`config.mk`:
```
export PLATFORM = ihp-sg13g2
export DESIGN_NAME = semafor_monitor
export DESIGN_NICKNAME = d
export VERILOG_FILES = /design/src/rtl/semafor_monitor.sv
export SDC_FILE = /design/constraint.sdc
export NUM_CORES = 1
export LEC_CHECK = 0
export BUFFER_PORTS_ARGS = -buffer_cell sg13g2_buf_4
export CORE_UTILIZATION = 40
export DETAILED_ROUTE_END_ITERATION = 8
export SETUP_SLACK_MARGIN = 0.3
export SYNTH_ARGS = -nofsm -noshare
export SYNTH_HDL_FRONTEND = slang
export SYNTH_SLANG_ARGS = --single-unit
```
`constraint.sdc`:
```
create_clock -name clk -period 2.07 [get_ports clk]
set_clock_uncertainty 0.05 [all_clocks]
set_input_delay 0.207 -clock clk [delete_from_list [all_inputs] [get_ports clk]]
set_output_delay 0.207 -clock clk [all_outputs]
set_load 0.05 [all_outputs]
```
`src/rtl/semafor_monitor.sv`:
```
// Safety monitor and lamp gate between the traffic-light controller and the lamp drivers.
// Passes legal lamp combinations through with two cycles of latency and latches the first fault.
module semafor_monitor #(
  parameter int CNT_W      = 7,
  parameter int VM_MIN     = 50,
  parameter int GM_MIN     = 5,
  parameter int GM_MAX     = 8,
  parameter int VP_MIN     = 25,
  parameter int DARK_MAX   = 32,
  parameter int FLASH_HALF = 8
) (
  input  logic       clk,
  input  logic       rst_n,
  input  logic       r_m,
  input  logic       v_m,
  input  logic       g_m,
  input  logic       r_p,
  input  logic       v_p,
  input  logic       clr,
  output logic       out_r_m,
  output logic       out_v_m,
  output logic       out_g_m,
  output logic       out_r_p,
  output logic       out_v_p,
  output logic       fault,
  output logic [2:0] fault_code,
  output logic [1:0] phase
);

  typedef enum logic [1:0] {
    PH_DARK  = 2'd0,
    PH_VM_RP = 2'd1,
    PH_GM_RP = 2'd2,
    PH_RM_VP = 2'd3
  } phase_t;

  logic             s_r_m, s_v_m, s_g_m, s_r_p, s_v_p;
  logic             s_vld;
  logic [4:0]       s_lamps;
  phase_t           ph_q;
  phase_t           cls;
  logic             cls_ok;
  logic             trans_ok;
  logic [CNT_W-1:0] dwell;
  logic [CNT_W-1:0] dark_cnt;
  logic [CNT_W-1:0] flash_cnt;
  logic [CNT_W-1:0] min_dwell;
  logic [2:0]       code;

  assign s_lamps = {s_r_m, s_v_m, s_g_m, s_r_p, s_v_p};
  assign phase   = ph_q;

  always_comb begin
    cls    = PH_DARK;
    cls_ok = 1'b1;
    case (s_lamps)
      5'b00000: cls = PH_DARK;
      5'b01010: cls = PH_VM_RP;
      5'b00110: cls = PH_GM_RP;
      5'b10001: cls = PH_RM_VP;
      default:  cls_ok = 1'b0;
    endcase

    case (ph_q)
      PH_VM_RP: min_dwell = CNT_W'(VM_MIN);
      PH_GM_RP: min_dwell = CNT_W'(GM_MIN);
      PH_RM_VP: min_dwell = CNT_W'(VP_MIN);
      default:  min_dwell = '0;
    endcase

    trans_ok = (cls == ph_q)
            || (ph_q == PH_DARK  && cls == PH_VM_RP)
            || (ph_q == PH_VM_RP && cls == PH_GM_RP)
            || (ph_q == PH_GM_RP && cls == PH_RM_VP)
            || (ph_q == PH_RM_VP && cls == PH_VM_RP);

    // Priority chain: the lowest code wins when several checks hit together.
    code = 3'd0;
    if (!cls_ok || (cls == PH_DARK && ph_q != PH_DARK))
      code = 3'd1;
    else if (!trans_ok)
      code = 3'd2;
    else if (cls != ph_q && ph_q != PH_DARK && dwell < min_dwell)
      code = 3'd3;
    else if (cls == PH_GM_RP && ph_q == PH_GM_RP && dwell >= CNT_W'(GM_MAX))
      code = 3'd4;
    else if (cls == PH_DARK && ph_q == PH_DARK && dark_cnt >= CNT_W'(DARK_MAX))
      code = 3'd5;
  end

  always_ff @(posedge clk or negedge rst_n) begin
    if (!rst_n) begin
      {s_r_m, s_v_m, s_g_m, s_r_p, s_v_p}                 <= '0;
      s_vld                                               <= 1'b0;
      {out_r_m, out_v_m, out_g_m, out_r_p, out_v_p}       <= '0;
      fault                                               <= 1'b0;
      fault_code                                          <= '0;
      ph_q                                                <= PH_DARK;
      dwell                                               <= '0;
      dark_cnt                                            <= '0;
      flash_cnt                                           <= '0;
    end else begin
      {s_r_m, s_v_m, s_g_m, s_r_p, s_v_p} <= {r_m, v_m, g_m, r_p, v_p};
      s_vld                               <= 1'b1;

      if (clr) begin
        {out_r_m, out_v_m, out_g_m, out_r_p, out_v_p} <= '0;
        fault      <= 1'b0;
        fault_code <= '0;
        ph_q       <= PH_DARK;
        dwell      <= '0;
        dark_cnt   <= '0;
        flash_cnt  <= '0;
      end else if (fault) begin
        if (flash_cnt == CNT_W'(FLASH_HALF - 1)) begin
          flash_cnt <= '0;
          out_g_m   <= ~out_g_m;
        end else begin
          flash_cnt <= flash_cnt + 1'b1;
        end
      end else if (s_vld) begin
        // s_vld keeps the reset value of the sample regs from counting as a dark sample.
        if (code != 3'd0) begin
          fault      <= 1'b1;
          fault_code <= code;
          {out_r_m, out_v_m, out_g_m, out_r_p, out_v_p} <= 5'b00100;
          flash_cnt  <= '0;
        end else begin
          {out_r_m, out_v_m, out_g_m, out_r_p, out_v_p} <= s_lamps;
          ph_q <= cls;
          if (cls == ph_q) begin
            if (dwell != '1) dwell <= dwell + 1'b1;
          end else begin
            dwell <= CNT_W'(1);
          end
          if (cls == PH_DARK) begin
            if (dark_cnt != '1) dark_cnt <= dark_cnt + 1'b1;
          end else begin
            dark_cnt <= '0;
          end
        end
      end
    end
  end

endmodule

```
### Word level (Yosys, flattened, before mapping)

Cells that the tools add are included.

| cells by class | value |
|---|---|
| $add $sub $neg | 3 |
| magnitude comparators | 3 |
| equality and inequality tests | 19 |
| mux-type cells | 58 |
| bitwise operators | 1 |
| reduce and logical (&&, ||, !) cells | 34 |

Operators by type and width:

| operator | count |
|---|---|
| 7-bit 2-to-1 mux | 17 |
| 3-bit 2-to-1 mux | 9 |
| 1-bit 2-to-1 mux | 26 |
| 7-bit by 1-bit adder with 7-bit output, second input constant | 3 |
| 6-bit one-hot mux with 3 select lines | 1 |
| 7-bit inequality test, second input constant | 2 |
| 1-bit logical AND | 11 |
| 3-bit by 2-bit inequality test with 1-bit output, second input constant | 3 |
| 3-bit nonzero test | 3 |
| 2-bit equality test, second input constant | 4 |
| 2-bit 2-to-1 mux | 4 |
| 4-bit AND reduction | 2 |
| 7-bit by 3-bit equality test with 1-bit output, second input constant | 1 |
| 7-bit by 4-bit >= comparator with 1-bit output, second input constant | 1 |
| 7-bit by 6-bit >= comparator with 1-bit output, second input constant | 1 |
| 7-bit < comparator | 1 |
| 2-bit one-hot mux with 3 select lines | 1 |
| 2-bit AND reduction | 3 |
| 3-bit AND reduction | 2 |
| 2-bit nonzero test | 3 |
| 5-bit by 3-bit equality test with 1-bit output, second input constant | 1 |
| 5-bit by 4-bit equality test with 1-bit output, second input constant | 1 |
| 5-bit equality test, second input constant | 1 |
| 5-bit zero test | 1 |
| other kinds (9) | 16 |

| word-level totals | value |
|---|---|
| bits in registers | 38 |
| output and inout bits | 11 |

### Longest topological paths before layout

Gate-level depths: netlist (run 1).

| depth | value |
|---|---|
| depth in word-level cells | 15 |
| mapped depth | 9 |

### Worst setup path before layout (run 1)

No wires, ideal clock.

| path | value |
|---|---|
| kind | register to register |
| from | register ph_q[1] (netlist: phase[1]) |
| to | register dark_cnt[4] |
| data arrival time | 1,462 ps |
| data required time | 1,895 ps |
| path slack | 434 ps |
| cell stages (with the launch flop) | 9 |
| path buffers | 1 |
| clock period less this slack | 1,636 ps |
| cell sequence | dfrbpq_1 nor2_1 and4_1 nor4_2 nor4_2 nand3b_1 buf_4 or4_1 a21oi_2 |

| between the ends | value |
|---|---|
| word-level cells in the longest chain between the ends | 11 |
| elaborated cells between the ends (all ways) | 33 |

Ends and longest elaborated chain:

| what | RTL line | RTL |
|---|---|---|
| from (decl) | 40 | `phase_t ph_q;` |
| from (signal assigned) | 130 | `ph_q <= cls;` |
| parallel branches: the longest is 7 deep, another holds 7-bit < comparator | n/a |  |
| 3-bit 2-to-1 mux (*) | 79 | `if (!cls_ok \|\| (cls == PH_DARK && ph_q != PH_DARK))` |
| 3-bit nonzero test (*) | 123 | `if (code != 3'd0) begin` |
| 2-bit inequality test (no line) (*) | n/a |  |
| 4-bit AND reduction (no line) (*) | n/a |  |
| to (signal assigned) | 137 | `if (dark_cnt != '1) dark_cnt <= dark_cnt + 1'b1;` |
| to (decl) | 45 | `logic [CNT_W-1:0] dark_cnt;` |

Every way passes the cells marked *.
A chain may end at the register's enable or synchronous reset.

### Worst setup path after layout (run 1)

| path | value |
|---|---|
| from | register s_v_p |
| to | register dark_cnt[4] |

| between the ends | value |
|---|---|
| word-level cells in the longest chain between the ends | 13 |
| elaborated cells between the ends (all ways) | 44 |

Ends and longest elaborated chain:

| what | RTL line | RTL |
|---|---|---|
| from (decl) | 37 | `logic s_r_m, s_v_m, s_g_m, s_r_p, s_v_p;` |
| from (signal assigned) | 103 | `{s_r_m, s_v_m, s_g_m, s_r_p, s_v_p} <= {r_m, v_m, g_m, r_p, v_p};` |
| 5-bit equality test (tied with other cells) | 56 | `case (s_lamps)` |
| 2-bit one-hot mux with 3 select lines | 56 |  |
| 2-bit zero test / 2-bit by 1-bit equality test with 1-bit output (equally long branches) | n/a |  |
| 1-bit logical AND (on tied branches) | 87, 72 |  |
| 1-bit logical AND / 1-bit logical OR (equally long branches) | 87, 72 |  |
| 3-bit 2-to-1 mux / 1-bit logical OR (equally long branches) | 87, 73 |  |
| 3-bit 2-to-1 mux / 1-bit logical OR (equally long branches) | 85, 74 |  |
| 3-bit 2-to-1 mux / 1-bit logical OR (equally long branches) | 83, 75 |  |
| 3-bit 2-to-1 mux | 81 | `else if (!trans_ok)` |
| 3-bit 2-to-1 mux | 79 |  |
| 3-bit nonzero test | 123 |  |
| 2-bit inequality test (no line) | n/a |  |
| 4-bit AND reduction (no line) | n/a |  |

Parallel ways exist; a longest one is shown, timed or not. The select of a mux whose other input is x is not followed.

==> summary.md, run 1 <==
| Metric | Value |
|---|---|
| Initial Util | 0.411 |
| Clock Root Buffer | buf_4 |
| Sequential share of the synthesized area | 0.448 |
| Overall routed net length | 7390 um |
| Top cell type's share of synthesized area | 0.448 |
| Metal3 routed WL | 3200 um |
| Vias in the first global route | 2036 |
| Period Utilization, post-route | 0.821 |
| Critical Path RT | 2.12 ns |
| Relative slew margins | 0.854 |
| Setup_tns | 0 ns |
| Die width | 136 um |
| Final min period | 1.70 ns |
| Layout net count | 339 |
| Initial DRC Count | 152 |
| DRT Metal2 WL | 4030 um |
| Core Rows | 26 |
| GR Overflow Total | 0 |
| Final setup vio count | 0 |
| RSZ-0062 raised after global routing | yes |
| Area of the multi-input gates | 2070 um^2 |
| Port-buffer cells | 18 |
| CP Capture Type | flop |
| Routed Antenna Nets | 0 |
| Pleak | 340 nW |
| Ranking of synthesized cells by area | dfrbpq_1, o21ai_1, a21oi_1 |
| Share of layout cells above drive strength 1 | 0.172 |
| Final Hold Viols | 0 |
| Status | finished clean |
| Final RePlAce weighted congestion | 0.443 |
| Sw frac | 0.171 |
| I/O pins | 19 |
| Initial antenna violation count | 0 |
| Hold crit path type | in -> reg |
| Placed cell areas | 4360 um^2 |
| Gate power share | 0.084 |
| Setup CP Type | reg -> reg |
| First-pass GRT wire length | 12000 um |
| Syn Area/Cell | 15.0 um^2 |
| GRT Total Usage | 0.0574 |
| Layout fillers | 585 |
| R2R setup slack | 0.37 ns |
| Fmax achieved | 588 MHz |
| Clk sinks | 37 |
| Clock Latency Late Sink | 0.23 ns |
| Commonest non-fill, non-tap cell in the layout | o21ai_1 |
| Drt wl/cell | 22.2 um |
| Peak supply drop | 0.00302 V |
| Syn Inst Count | 270 |
| Psw | 0.000247 W |
| CTS tree | done |
| Routed length on Metal4 | 151 um |
| Area delta synth->final | 18.2% |
| Core area | 9860 um^2 |
| Area leader, netlist | dfrbpq_1 |
| Count of different cell masters after synthesis | 33 |
| Area of the mapped netlist | 4050 um^2 |
| # Taps | 0 |
| Post-route cell area | 4790 um^2 |
| YS warnings | 1 |
| H-tree depth | 3 |
| Via count | 2116 |
| Vias per inst | 6.37 |
| Die area | 18400 um^2 |
| Int Power | 0.00119 W |
| CTS Buffer Depth | 2 |
| CP Max Fanout | 8 |
| Max cap viols | 0 |
| Max-fanout violation count | 0 |
| Worst-Margin Slew | 0.365 ns |
| CTS Buf Count | 9 |
| Clock transition at path regs | 0.04 ns |
| DR pass1 iterations | 4 |
| Commonest non-fill, non-tap cells in the layout | o21ai_1, dfrbpq_1, buf_4 |
| Synthesized flop and latch total | 37 |
| ANT cells | 0 |
| Slew Viols, Final | 0 |
| Syn nets | 278 |
| Drt drc | 0 |
| Startpoint Class | flop |
| Pwr dens | 301 nW/um^2 |
| Worst EP arrival | 1.75 ns |
| Sequential share of power | 0.688 |
| Power share of the clock group | 0.228 |
| Final HPWL DP | 5380 um |
| Register Area | 1820 um^2 |
| Largest net degree at the start of global routing | 9 |
| Chip height | 136 um |
[worst paths after layout]
check | startpoint | to | cells after the start
setup / recovery | s_v_p$_DFF_PN0_ | dark_cnt[4]$_DFFE_PN0P_ | 10
hold / removal | clr | flash_cnt[0]$_DFFE_PN0P_ | 2
setup reg to reg | s_v_p$_DFF_PN0_ | dark_cnt[4]$_DFFE_PN0P_ | 10
hold reg to reg | dark_cnt[6]$_DFFE_PN0P_ | dark_cnt[6]$_DFFE_PN0P_ | 1
max in group asynchronous | rst_n | phase[0]$_DFFE_PN0P_ | 3
min in group asynchronous | rst_n | dark_cnt[4]$_DFFE_PN0P_ | 1
[flip-flops by register name, indices dropped and copies added (netlist names)]
| signal | cells |
|---|---|
| s_r_m | 1 |
| dark_cnt | 7 |
| phase | 2 |
| out_r_m | 1 |
| s_r_p | 1 |
| out_v_m | 1 |
| s_v_m | 1 |
| s_vld | 1 |
| s_g_m | 1 |
| fault_code | 3 |
| fault | 1 |
| dwell | 7 |
| out_g_m | 1 |
| s_v_p | 1 |
| out_r_p | 1 |
| flash_cnt | 7 |
[kinds of logic after synthesis]
family,after synthesis,share of synthesized area
other cells,1,0.00179
compound gates,72,0.174
buf+inv,25,0.0439
simple gates,132,0.321
xor+xnor,2,0.00717
flops,37,0.448
mux,1,0.00448
[final cells by class]
type | instances | area share
Sequential cell | 37 | 0.380
Tie cell | 1 | 0.00152
Inverter | 13 | 0.0148
Clock inverter | 3 | 0.00341
Multi-Input combinational cell | 207 | 0.433
Timing Repair Buffer | 62 | 0.139
Clock buffer | 9 | 0.0273
[metal layers]
layer / track usage / part of all wire / vias to the layer above
Metal2: 0.151 / 0.55 / 961
Metal5: 0 / 0 / -
Metal1: - / - / 1118
Metal3: 0.0864 / 0.43 / 37
Metal4: 0 / 0.020 / 0
[cells in the mapped netlist]
| cell type | number |
|---|---|
| tiehi | 1 |
| nor2_1 | 21 |
| xnor2_1 | 1 |
| nor3_2 | 3 |
| nand3b_1 | 5 |
| or2_1 | 4 |
| a21oi_2 | 2 |
| a21oi_1 | 27 |
| a221oi_1 | 6 |
| o21ai_1 | 33 |
| or3_1 | 2 |
| nor4_2 | 4 |
| buf_2 | 3 |
| a21o_1 | 1 |
| buf_4 | 2 |
| buf_1 | 7 |
| nor2b_2 | 1 |
| and2_1 | 10 |
| xor2_1 | 1 |
| nand3_1 | 15 |
| and4_1 | 5 |
| or4_1 | 4 |
| a22oi_1 | 3 |
| nand4_1 | 6 |
| dfrbpq_1 | 37 |
| nor3_1 | 8 |
| nand2b_1 | 6 |
| mux2_1 | 1 |
| nor4_1 | 5 |
| and3_1 | 1 |
| inv_1 | 13 |
| nor2b_1 | 13 |
| nand2_1 | 19 |
[power by group through the flow]
| stage | Sequential, W | Clock, W | Combinational [W] |
|---|---|---|---|
| 3_3_place_gp | 0.00100 | 0 | 0.000106 |
| 2_1_floorplan | 0.00101 | 0 | 0.0000555 |
| 5_1_grt | 0.000991 | 0.000367 | 0.000134 |
| 3_5_place_dp | 0.00100 | 0 | 0.000107 |
| 4_1_cts | 0.000989 | 0.000338 | 0.000109 |
| 6_report | 0.000991 | 0.000328 | 0.000122 |
[stage by stage]
step | hold slack (ns) | std cells | util | power [W] | setup WS [ns]
finish | 0.0711 | 332 | 0.486 | 0.00144 | 0.370
global route | 0.0565 | 332 | 0.486 | 0.00149 | 0.258
CTS | 0.00795 | 314 | 0.462 | 0.00144 | 0.287
detailed placement | 0.226 | 297 | 0.442 | 0.00111 | 0.227
global placement | 0.221 | 297 | 0.442 | 0.00111 | 0.299
floorplan | 0.189 | 270 | - | 0.00106 | 0.434
[worst max-delay path, cell delays in order, from the launching register on]
cell and delay (ns):
dfrbpq_2 0.20, or2_2 0.16, buf_2 0.09, nor3_2 0.15, nor4_2 0.08, nor4_2 0.22, nand3b_1 0.17, buf_1 0.10
buf_4 0.09, or4_1 0.20, a21oi_2 0.07
[what timing repair did]
item | in CTS | in global routing
pin swaps | 4 | 12
setup buffers | 5 | 13
endpoints found under the hold margin | 0 | 5
endpoints found under the setup margin | 16 | 26
hold buffers | 0 | 5
gates resized for setup | 1 | 14
Note: power is estimated with default switching activity, not from simulation.
==> inputs of run 2 (changes only) <==
==> constraint.sdc (replaced) <==
create_clock -name clk -period 1.46 [get_ports clk]
set_clock_uncertainty 0.05 [all_clocks]
set_input_delay 0.146 -clock clk [delete_from_list [all_inputs] [get_ports clk]]
set_output_delay 0.146 -clock clk [all_outputs]
set_load 0.05 [all_outputs]
==> run 2 against run 1 <==
  * The run now ends with setup timing unresolved
  * Maximum frequency is 8.6% higher
  * Register-to-register slack worse by 0.48 ns
  * Design area is 13% higher
  * Highest routed layer unchanged
==> summary.md, run 2 (same netlist as run 1, synthesis figures left out) <==
| Metric | Value |
|---|---|
| Status | complete, but fails checks |
| Failing checks | setup timing |
| Overall routed net length | 8130 um (+10%) |
| Clock transition at path regs | 0.04 ns (about the same) |
| Share of layout cells above drive strength 1 | 0.204 (+0.0324) |
| ANT cells | 0 (unchanged) |
| CTS Buffer Depth | 2 (unchanged) |
| GRT Total Usage | 0.0635 (+0.00603) |
| Final HPWL DP | 5890 um (+9.4%) |
| DR pass1 iterations | 4 (unchanged) |
| Final min period | 1.57 ns (-0.135 ns) |
| Initial antenna violation count | 0 (unchanged) |
| Final Hold Viols | 0 (unchanged) |
| Relative slew margins | 0.859 (+0.00475) |
| Vias per inst | 6.00 (-5.9%) |
| Final Power | 0.00213 W (+48%) |
| Clock Root Buffer | buf_4 |
| Biggest regs | dark_cnt (7), dwell (7), flash_cnt (7) |
| Port-buffer cells | 18 (unchanged) |
| Pleak | 307 nW (-9.9%) |
| Core area | 9860 um^2 (unchanged) |
| Final RePlAce weighted congestion | 0.444 (+0.25%) |
| Placed cell areas | 4830 um^2 (+11%) |
| Fmax achieved | 639 MHz (+8.6%) |
| CP Capture Type | flop |
| Clock Latency Late Sink | 0.23 ns (about the same) |
| CTS Buf Count | 9 (unchanged) |
| Initial DRC Count | 178 (+17%) |
| # Taps | 0 (unchanged) |
| Reg-to-reg critical path startpoint | s_r_p$_DFF_PN0_ |
| Largest net degree at the start of global routing | 9 (unchanged) |
| Clk sinks | 37 (unchanged) |
| Pre-CTS setup slack | -0.0894 ns (-0.316 ns) |
| I/O pins | 19 (unchanged) |
| Initial Util | 0.411 (unchanged) |
| Commonest non-fill, non-tap cell in the layout | buf_1 |
| Critical Path RT | 1.50 ns (-0.62 ns) |
| Chip height | 136 um (unchanged) |
| Slew Viols, Final | 0 (unchanged) |
| Layout Cells excl Fill | 387 (+17%) |
| Worst-Margin Slew | 0.353 ns (-0.0119 ns) |
| Worst EP arrival | 1.60 ns (-0.15 ns) |
| Post-route cell area | 5410 um^2 (+13%) |
| CTS tree | done |
| Fin util | 0.548 (+0.0628) |
| Die width | 136 um (unchanged) |
| Peak supply drop | 0.00368 V (+22%) |
| Drt drc | 0 (unchanged) |
| Kind of cell adding the most delay to the critical path | simple AND/OR/NAND/NOR gates |
| RSZ-0062 raised after global routing | yes |
| Worst setup path startpoint | s_r_p$_DFF_PN0_ |
| Inst Count DP | 351 (+18%) |
| Routed Antenna Nets | 0 (unchanged) |
| Final setup vio count | 30 (+30) |
| Period Utilization, post-route | 1.07 (+0.251) |
| Area of the multi-input gates | 2150 um^2 (+3.7%) |
| Worst path cell trace | nand3b_1 > buf_4 > buf_8 > nand3b_1 > nand3_1 > a22oi_1 > buf_1 > nor4_2 > buf_4 > o21ai_1 > a221oi_1 |
| Hold Startpoint | clr |
| CP Max Fanout | 5 (-3) |
| GR Overflow Total | 0 (unchanged) |
| Critical Path Slowest Stage Cell | dfrbpq_2 |
| H-tree depth | 3 (unchanged) |
| Setup CP Type | reg -> reg |
| Setup ws final | -0.105 ns (-0.475 ns) |
| Via count | 2321 (+9.7%) |
| Crit-path max cell delay | 0.20 ns (-0.02 ns) |
| First-pass GRT wire length | 13400 um (+12%) |
| Max cap viols | 0 (unchanged) |
| Die area | 18400 um^2 (unchanged) |
| Vias in the first global route | 2265 (+11%) |
| Layout fillers | 557 (-4.8%) |
| Core Rows | 26 (unchanged) |
| Hold crit path type | in -> reg |
| Commonest non-fill, non-tap cells in the layout | buf_1, o21ai_1, dfrbpq_1 |
| Number of buffers and inverters on the critical path | 4 (+1) |
| Layout net count | 390 (+15%) |
| Startpoint Class | flop |
| Max-fanout violation count | 0 (unchanged) |
| Drt wl/cell | 21.0 um (-5.6%) |
| Register Area | 1820 um^2 (about the same) |
| Pwr dens | 394 nW/um^2 (+31%) |
| Area delta synth->final | 33.5% |
-- run 2: path summary, 6_finish.rpt --
path,cells past startpoint,endpoint,slack [ns]
worst min register to register,1,dark_cnt[6]$_DFFE_PN0P_,0.25
worst max register to register,11,flash_cnt[2]$_DFFE_PN0P_,-0.11
max in group asynchronous,2,s_v_p$_DFF_PN0_,0.97
worst min-delay path,2,dark_cnt[5]$_DFFE_PN0P_,0.02
worst max-delay path,11,flash_cnt[2]$_DFFE_PN0P_,-0.11
min in group asynchronous,1,dark_cnt[2]$_DFFE_PN0P_,0.08
-- run 2: where the power goes --
group	total [W]	switching, W	internal [W]
Clock	0.000514	0.000251	0.000263
Combinational	0.000215	0.000117	0.0000978
Sequential	0.00140	0.0000106	0.00139
Total	0.00213	0.000378	0.00175
-- run 2: layout make-up --
type / instances / share of cell area
multi-input cells: 207 / 0.398
flip-flops and latches: 37 / 0.337
repair buffers: 113 / 0.218
clock buffers: 13 / 0.0295
inverters: 13 / 0.0131
clock inverters: 3 / 0.00302
tie cells: 1 / 0.00134
-- run 2: worst reg2reg max path, stage delays in order (launching register included) --
cell      delay [ns]
dfrbpq_2        0.20
nand3b_1        0.11
buf_4           0.10
buf_8           0.07
nand3b_1        0.09
nand3_1         0.08
a22oi_1         0.11
buf_1           0.10
nor4_2          0.14
buf_4           0.15
o21ai_1         0.08
a221oi_1        0.14
-- run 2: stage by stage --
stage | hold WS (ns) | TNS (ns)
floorplan | 0.128 | -0.355
global placement | 0.188 | -1.70
detailed placement | 0.188 | -1.76
CTS | 0.0124 | -1.93
global route | 0.00198 | -6.02
finish | 0.0183 | -2.31
-- run 2: repair_timing --
action                                  4_1_cts  5_1_grt
hold buffers                                  5        0
setup buffers                                 9        6
hold endpoints to repair                      5        0
resized for setup                            16       15
pin swaps                                    29       22
endpoints found under the setup margin       31       31
cloned                                        0        0
-- run 2: routing by layer --
| layer | global-route usage | vias up | routed length [um] | share of wire |
|---|---|---|---|---|
| Metal5 | 0 | - | 0 | 0 |
| Metal2 | 0.161 | 1042 | 4360 | 0.54 |
| Metal1 | - | 1231 | - | - |
| Metal4 | 0 | 0 | 252 | 0.031 |
| Metal3 | 0.0997 | 48 | 3520 | 0.43 |
==> inputs of run 3 (changes only) <==
--- a/config.mk
+++ b/config.mk
@@ -6,8 +6,10 @@
 export NUM_CORES = 1
 export LEC_CHECK = 0
 export BUFFER_PORTS_ARGS = -buffer_cell sg13g2_buf_4
+export CAP_MARGIN = 20
 export CORE_UTILIZATION = 40
 export DETAILED_ROUTE_END_ITERATION = 8
+export REMOVE_ABC_BUFFERS = 1
 export SETUP_SLACK_MARGIN = 0.3
 export SYNTH_ARGS = -nofsm -noshare
 export SYNTH_HDL_FRONTEND = slang
==> run 3 against run 2 <==
  * Largest power group unchanged
  * Critical endpoint is now dark_cnt[1]$_DFFE_PN0P_
  * Hold slack better by 0.0070 ns
  * Combinational power is 3% lower
  * The flow still finishes with violations (setup timing)
  * First-iteration DRC count is 2.8% lower
==> summary.md, run 3 (same netlist as run 1, synthesis figures left out) <==
| Metric | Value |
|---|---|
| Kind of cell adding the most delay to the critical path | simple AND/OR/NAND/NOR gates |
| Sw frac | 0.173 (-0.00454) |
| Startpoint Class | flop |
| Placed cell areas | 4770 um^2 (-1.2%) |
| Register Area | 1820 um^2 (-0.20%) |
| GRT busiest layer | Metal2 |
| Core Rows | 26 (unchanged) |
| Failing checks | setup timing |
| Pre-CTS setup slack | -0.134 ns (-0.0449 ns) |
| Die width | 136 um (unchanged) |
| Number of buffers and inverters on the critical path | 3 (-1) |
| Metal3 Usage GRT | 0.0921 (-0.00767) |
| Setup ws final | -0.120 ns (-0.0147 ns) |
| Final setup vio count | 31 (+3.3%) |
| Area of the multi-input gates | 2120 um^2 (-1.2%) |
| Commonest non-fill, non-tap cell in the layout | buf_1 |
| Relative slew margins | 0.866 (+0.00689) |
| Clk sinks | 37 (unchanged) |
| Gate power share | 0.101 (about the same) |
| I/O pins | 19 (unchanged) |
| Initial antenna violation count | 0 (unchanged) |
| Status | complete, but fails checks |
| Peak supply drop | 0.00297 V (-19%) |
| Drt wl/cell | 21.7 um (+3.1%) |
| Layout fillers | 581 (+4.3%) |
| Drt drc | 0 (unchanged) |
| Setup_tns | -1.98 ns (+0.328 ns) |
| Final Hold Viols | 0 (unchanged) |
| CP Capture Type | flop |
| Initial Util | 0.411 (unchanged) |
| Vias in the first global route | 2247 (-0.79%) |
| Share of layout cells above drive strength 1 | 0.192 (-0.0119) |
| Worst-Margin Slew | 0.336 ns (-0.0173 ns) |
| Largest net degree at the start of global routing | 9 (unchanged) |
| Chip height | 136 um (unchanged) |
| Metal4 Track Usage GR | 0.00409 (+0.00409) |
| Metal2 usage in global routing | 0.173 (+0.0123) |
| Clock Latency Late Sink | 0.23 ns (about the same) |
| Final hold slack | 0.0253 ns (+0.00697 ns) |
| Final min period | 1.58 ns (+0.0147 ns) |
| RSZ-0062 raised after global routing | yes |
| Max-fanout violation count | 0 (unchanged) |
| Critical Path Slowest Stage Cell | dfrbpq_2 |
| Sequential share of power | 0.676 (+0.018) |
| Die area | 18400 um^2 (unchanged) |
| Critical Path RT | 1.52 ns (+0.02 ns) |
| Core area | 9860 um^2 (unchanged) |
| Pleak | 309 nW (+0.77%) |
| Period Utilization, post-route | 1.08 (+0.0101) |
| CP Max Fanout | 6 (+1) |
| Commonest non-fill, non-tap cells in the layout | buf_1, o21ai_1, dfrbpq_1 |
| Layout net count | 392 (+0.51%) |
| Int Power | 0.00171 W (-2.1%) |
| Slew Viols, Final | 0 (unchanged) |
| GR Overflow Total | 0 (unchanged) |
| Via count | 2316 (-0.22%) |
| Vias per inst | 6.02 (+0.30%) |
| Post-route cell area | 5330 um^2 (-1.4%) |
| Hold crit path type | in -> reg |
| Pwr dens | 389 nW/um^2 (-1.2%) |
| DR pass1 iterations | 4 (unchanged) |
| Initial DRC Count | 173 (-2.8%) |
| Final HPWL DP | 6000 um (+2.0%) |
| ANT cells | 0 (unchanged) |
| Psw | 0.000359 W (-5.1%) |
| Clock transition at path regs | 0.04 ns (about the same) |
| Overall routed net length | 8340 um (+2.5%) |
| Worst EP arrival | 1.64 ns (+0.04 ns) |
| GRT Total Usage | 0.0649 (+0.00140) |
| H-tree depth | 3 (unchanged) |
| CTS Buf Count | 9 (unchanged) |
| Crit-path max cell delay | 0.20 ns (about the same) |
| Port-buffer cells | 18 (unchanged) |
| Cell mode on critical path | nand3b_1 |
| # Taps | 0 (unchanged) |
| Area delta synth->final | 31.6% |
| Routed Antenna Nets | 0 (unchanged) |
| CTS Buffer Depth | 2 (unchanged) |
| Setup CP Type | reg -> reg |
| First-pass GRT wire length | 13400 um (-0.11%) |
| CTS tree | done |
| Clock Root Buffer | buf_4 |
| Power share of the clock group | 0.223 (-0.018) |
| Final RePlAce weighted congestion | 0.449 (+1.1%) |
| Max cap viols | 0 (unchanged) |
| Worst path cell trace | nand3b_1 > buf_2 > nand3b_1 > nand3_1 > a22oi_1 > nand3b_1 > buf_4 > buf_8 > or4_1 > a21oi_2 |
| Fmax achieved | 633 MHz (-0.93%) |
| Biggest regs | dark_cnt (7), dwell (7), flash_cnt (7) |
==> run 3: power groups by stage <==
stage	Sequential (W)	Combinational, W	Clock [W]
floorplan	0.00143	0.0000631	0
global placement	0.00141	0.000176	0
detailed placement	0.00141	0.000178	0
CTS	0.00140	0.000199	0.000478
global route	0.00140	0.000228	0.000520
finish	0.00140	0.000209	0.000463
==> run 3: path summary, 6_finish.rpt <==
kind,from,end,slack [ns],cells after the start
worst max register to register,s_r_p$_DFF_PN0_,dark_cnt[1]$_DFFE_PN0P_,-0.12,10
worst max-delay path,s_r_p$_DFF_PN0_,dark_cnt[1]$_DFFE_PN0P_,-0.12,10
min in group asynchronous,rst_n,dark_cnt[0]$_DFFE_PN0P_,0.09,1
max in group asynchronous,rst_n,flash_cnt[3]$_DFFE_PN0P_,0.99,2
worst min register to register,out_v_m$_DFFE_PN0P_,out_v_m$_DFFE_PN0P_,0.25,2
worst min-delay path,clr,dark_cnt[5]$_DFFE_PN0P_,0.03,2
==> run 3: per-stage QoR <==
stage | utilization | instances | power, W
floorplan | - | 258 | 0.00150
detailed placement | 0.484 | 346 | 0.00159
global placement | 0.484 | 346 | 0.00159
CTS | 0.528 | 380 | 0.00208
finish | 0.541 | 385 | 0.00207
global route | 0.541 | 385 | 0.00215
==> run 3: worst register-to-register path: cells and delay by family (launching register included) <==
family	cells	stage delay [ns]
simple gates	5	0.68
buf+inv	3	0.34
flops	1	0.20
compound gates	2	0.20
==> run 3: repair_timing <==
action | in CTS | in global routing
pin swaps | 21 | 35
endpoints found under the hold margin | 5 | 0
setup buffers | 17 | 5
gates resized for setup | 15 | 15
hold buffers | 5 | 0
endpoints found under the setup margin | 31 | 32
gates cloned | 0 | 0
==> run 3: cell type report <==
class,instances,area share
tie,1,0.00136
inverter,13,0.0133
timing repair buffer,115,0.218
sequential,37,0.341
clock inverter,3,0.00306
multi-input combinational,207,0.399
clock buffer,9,0.0245
==> run 3: per-layer routing <==
metal   vias to the layer above  wire [um]
Metal5                        -          0
Metal4                        0        426
Metal3                       75       3320
Metal2                     1012       4590
Metal1                     1229          -
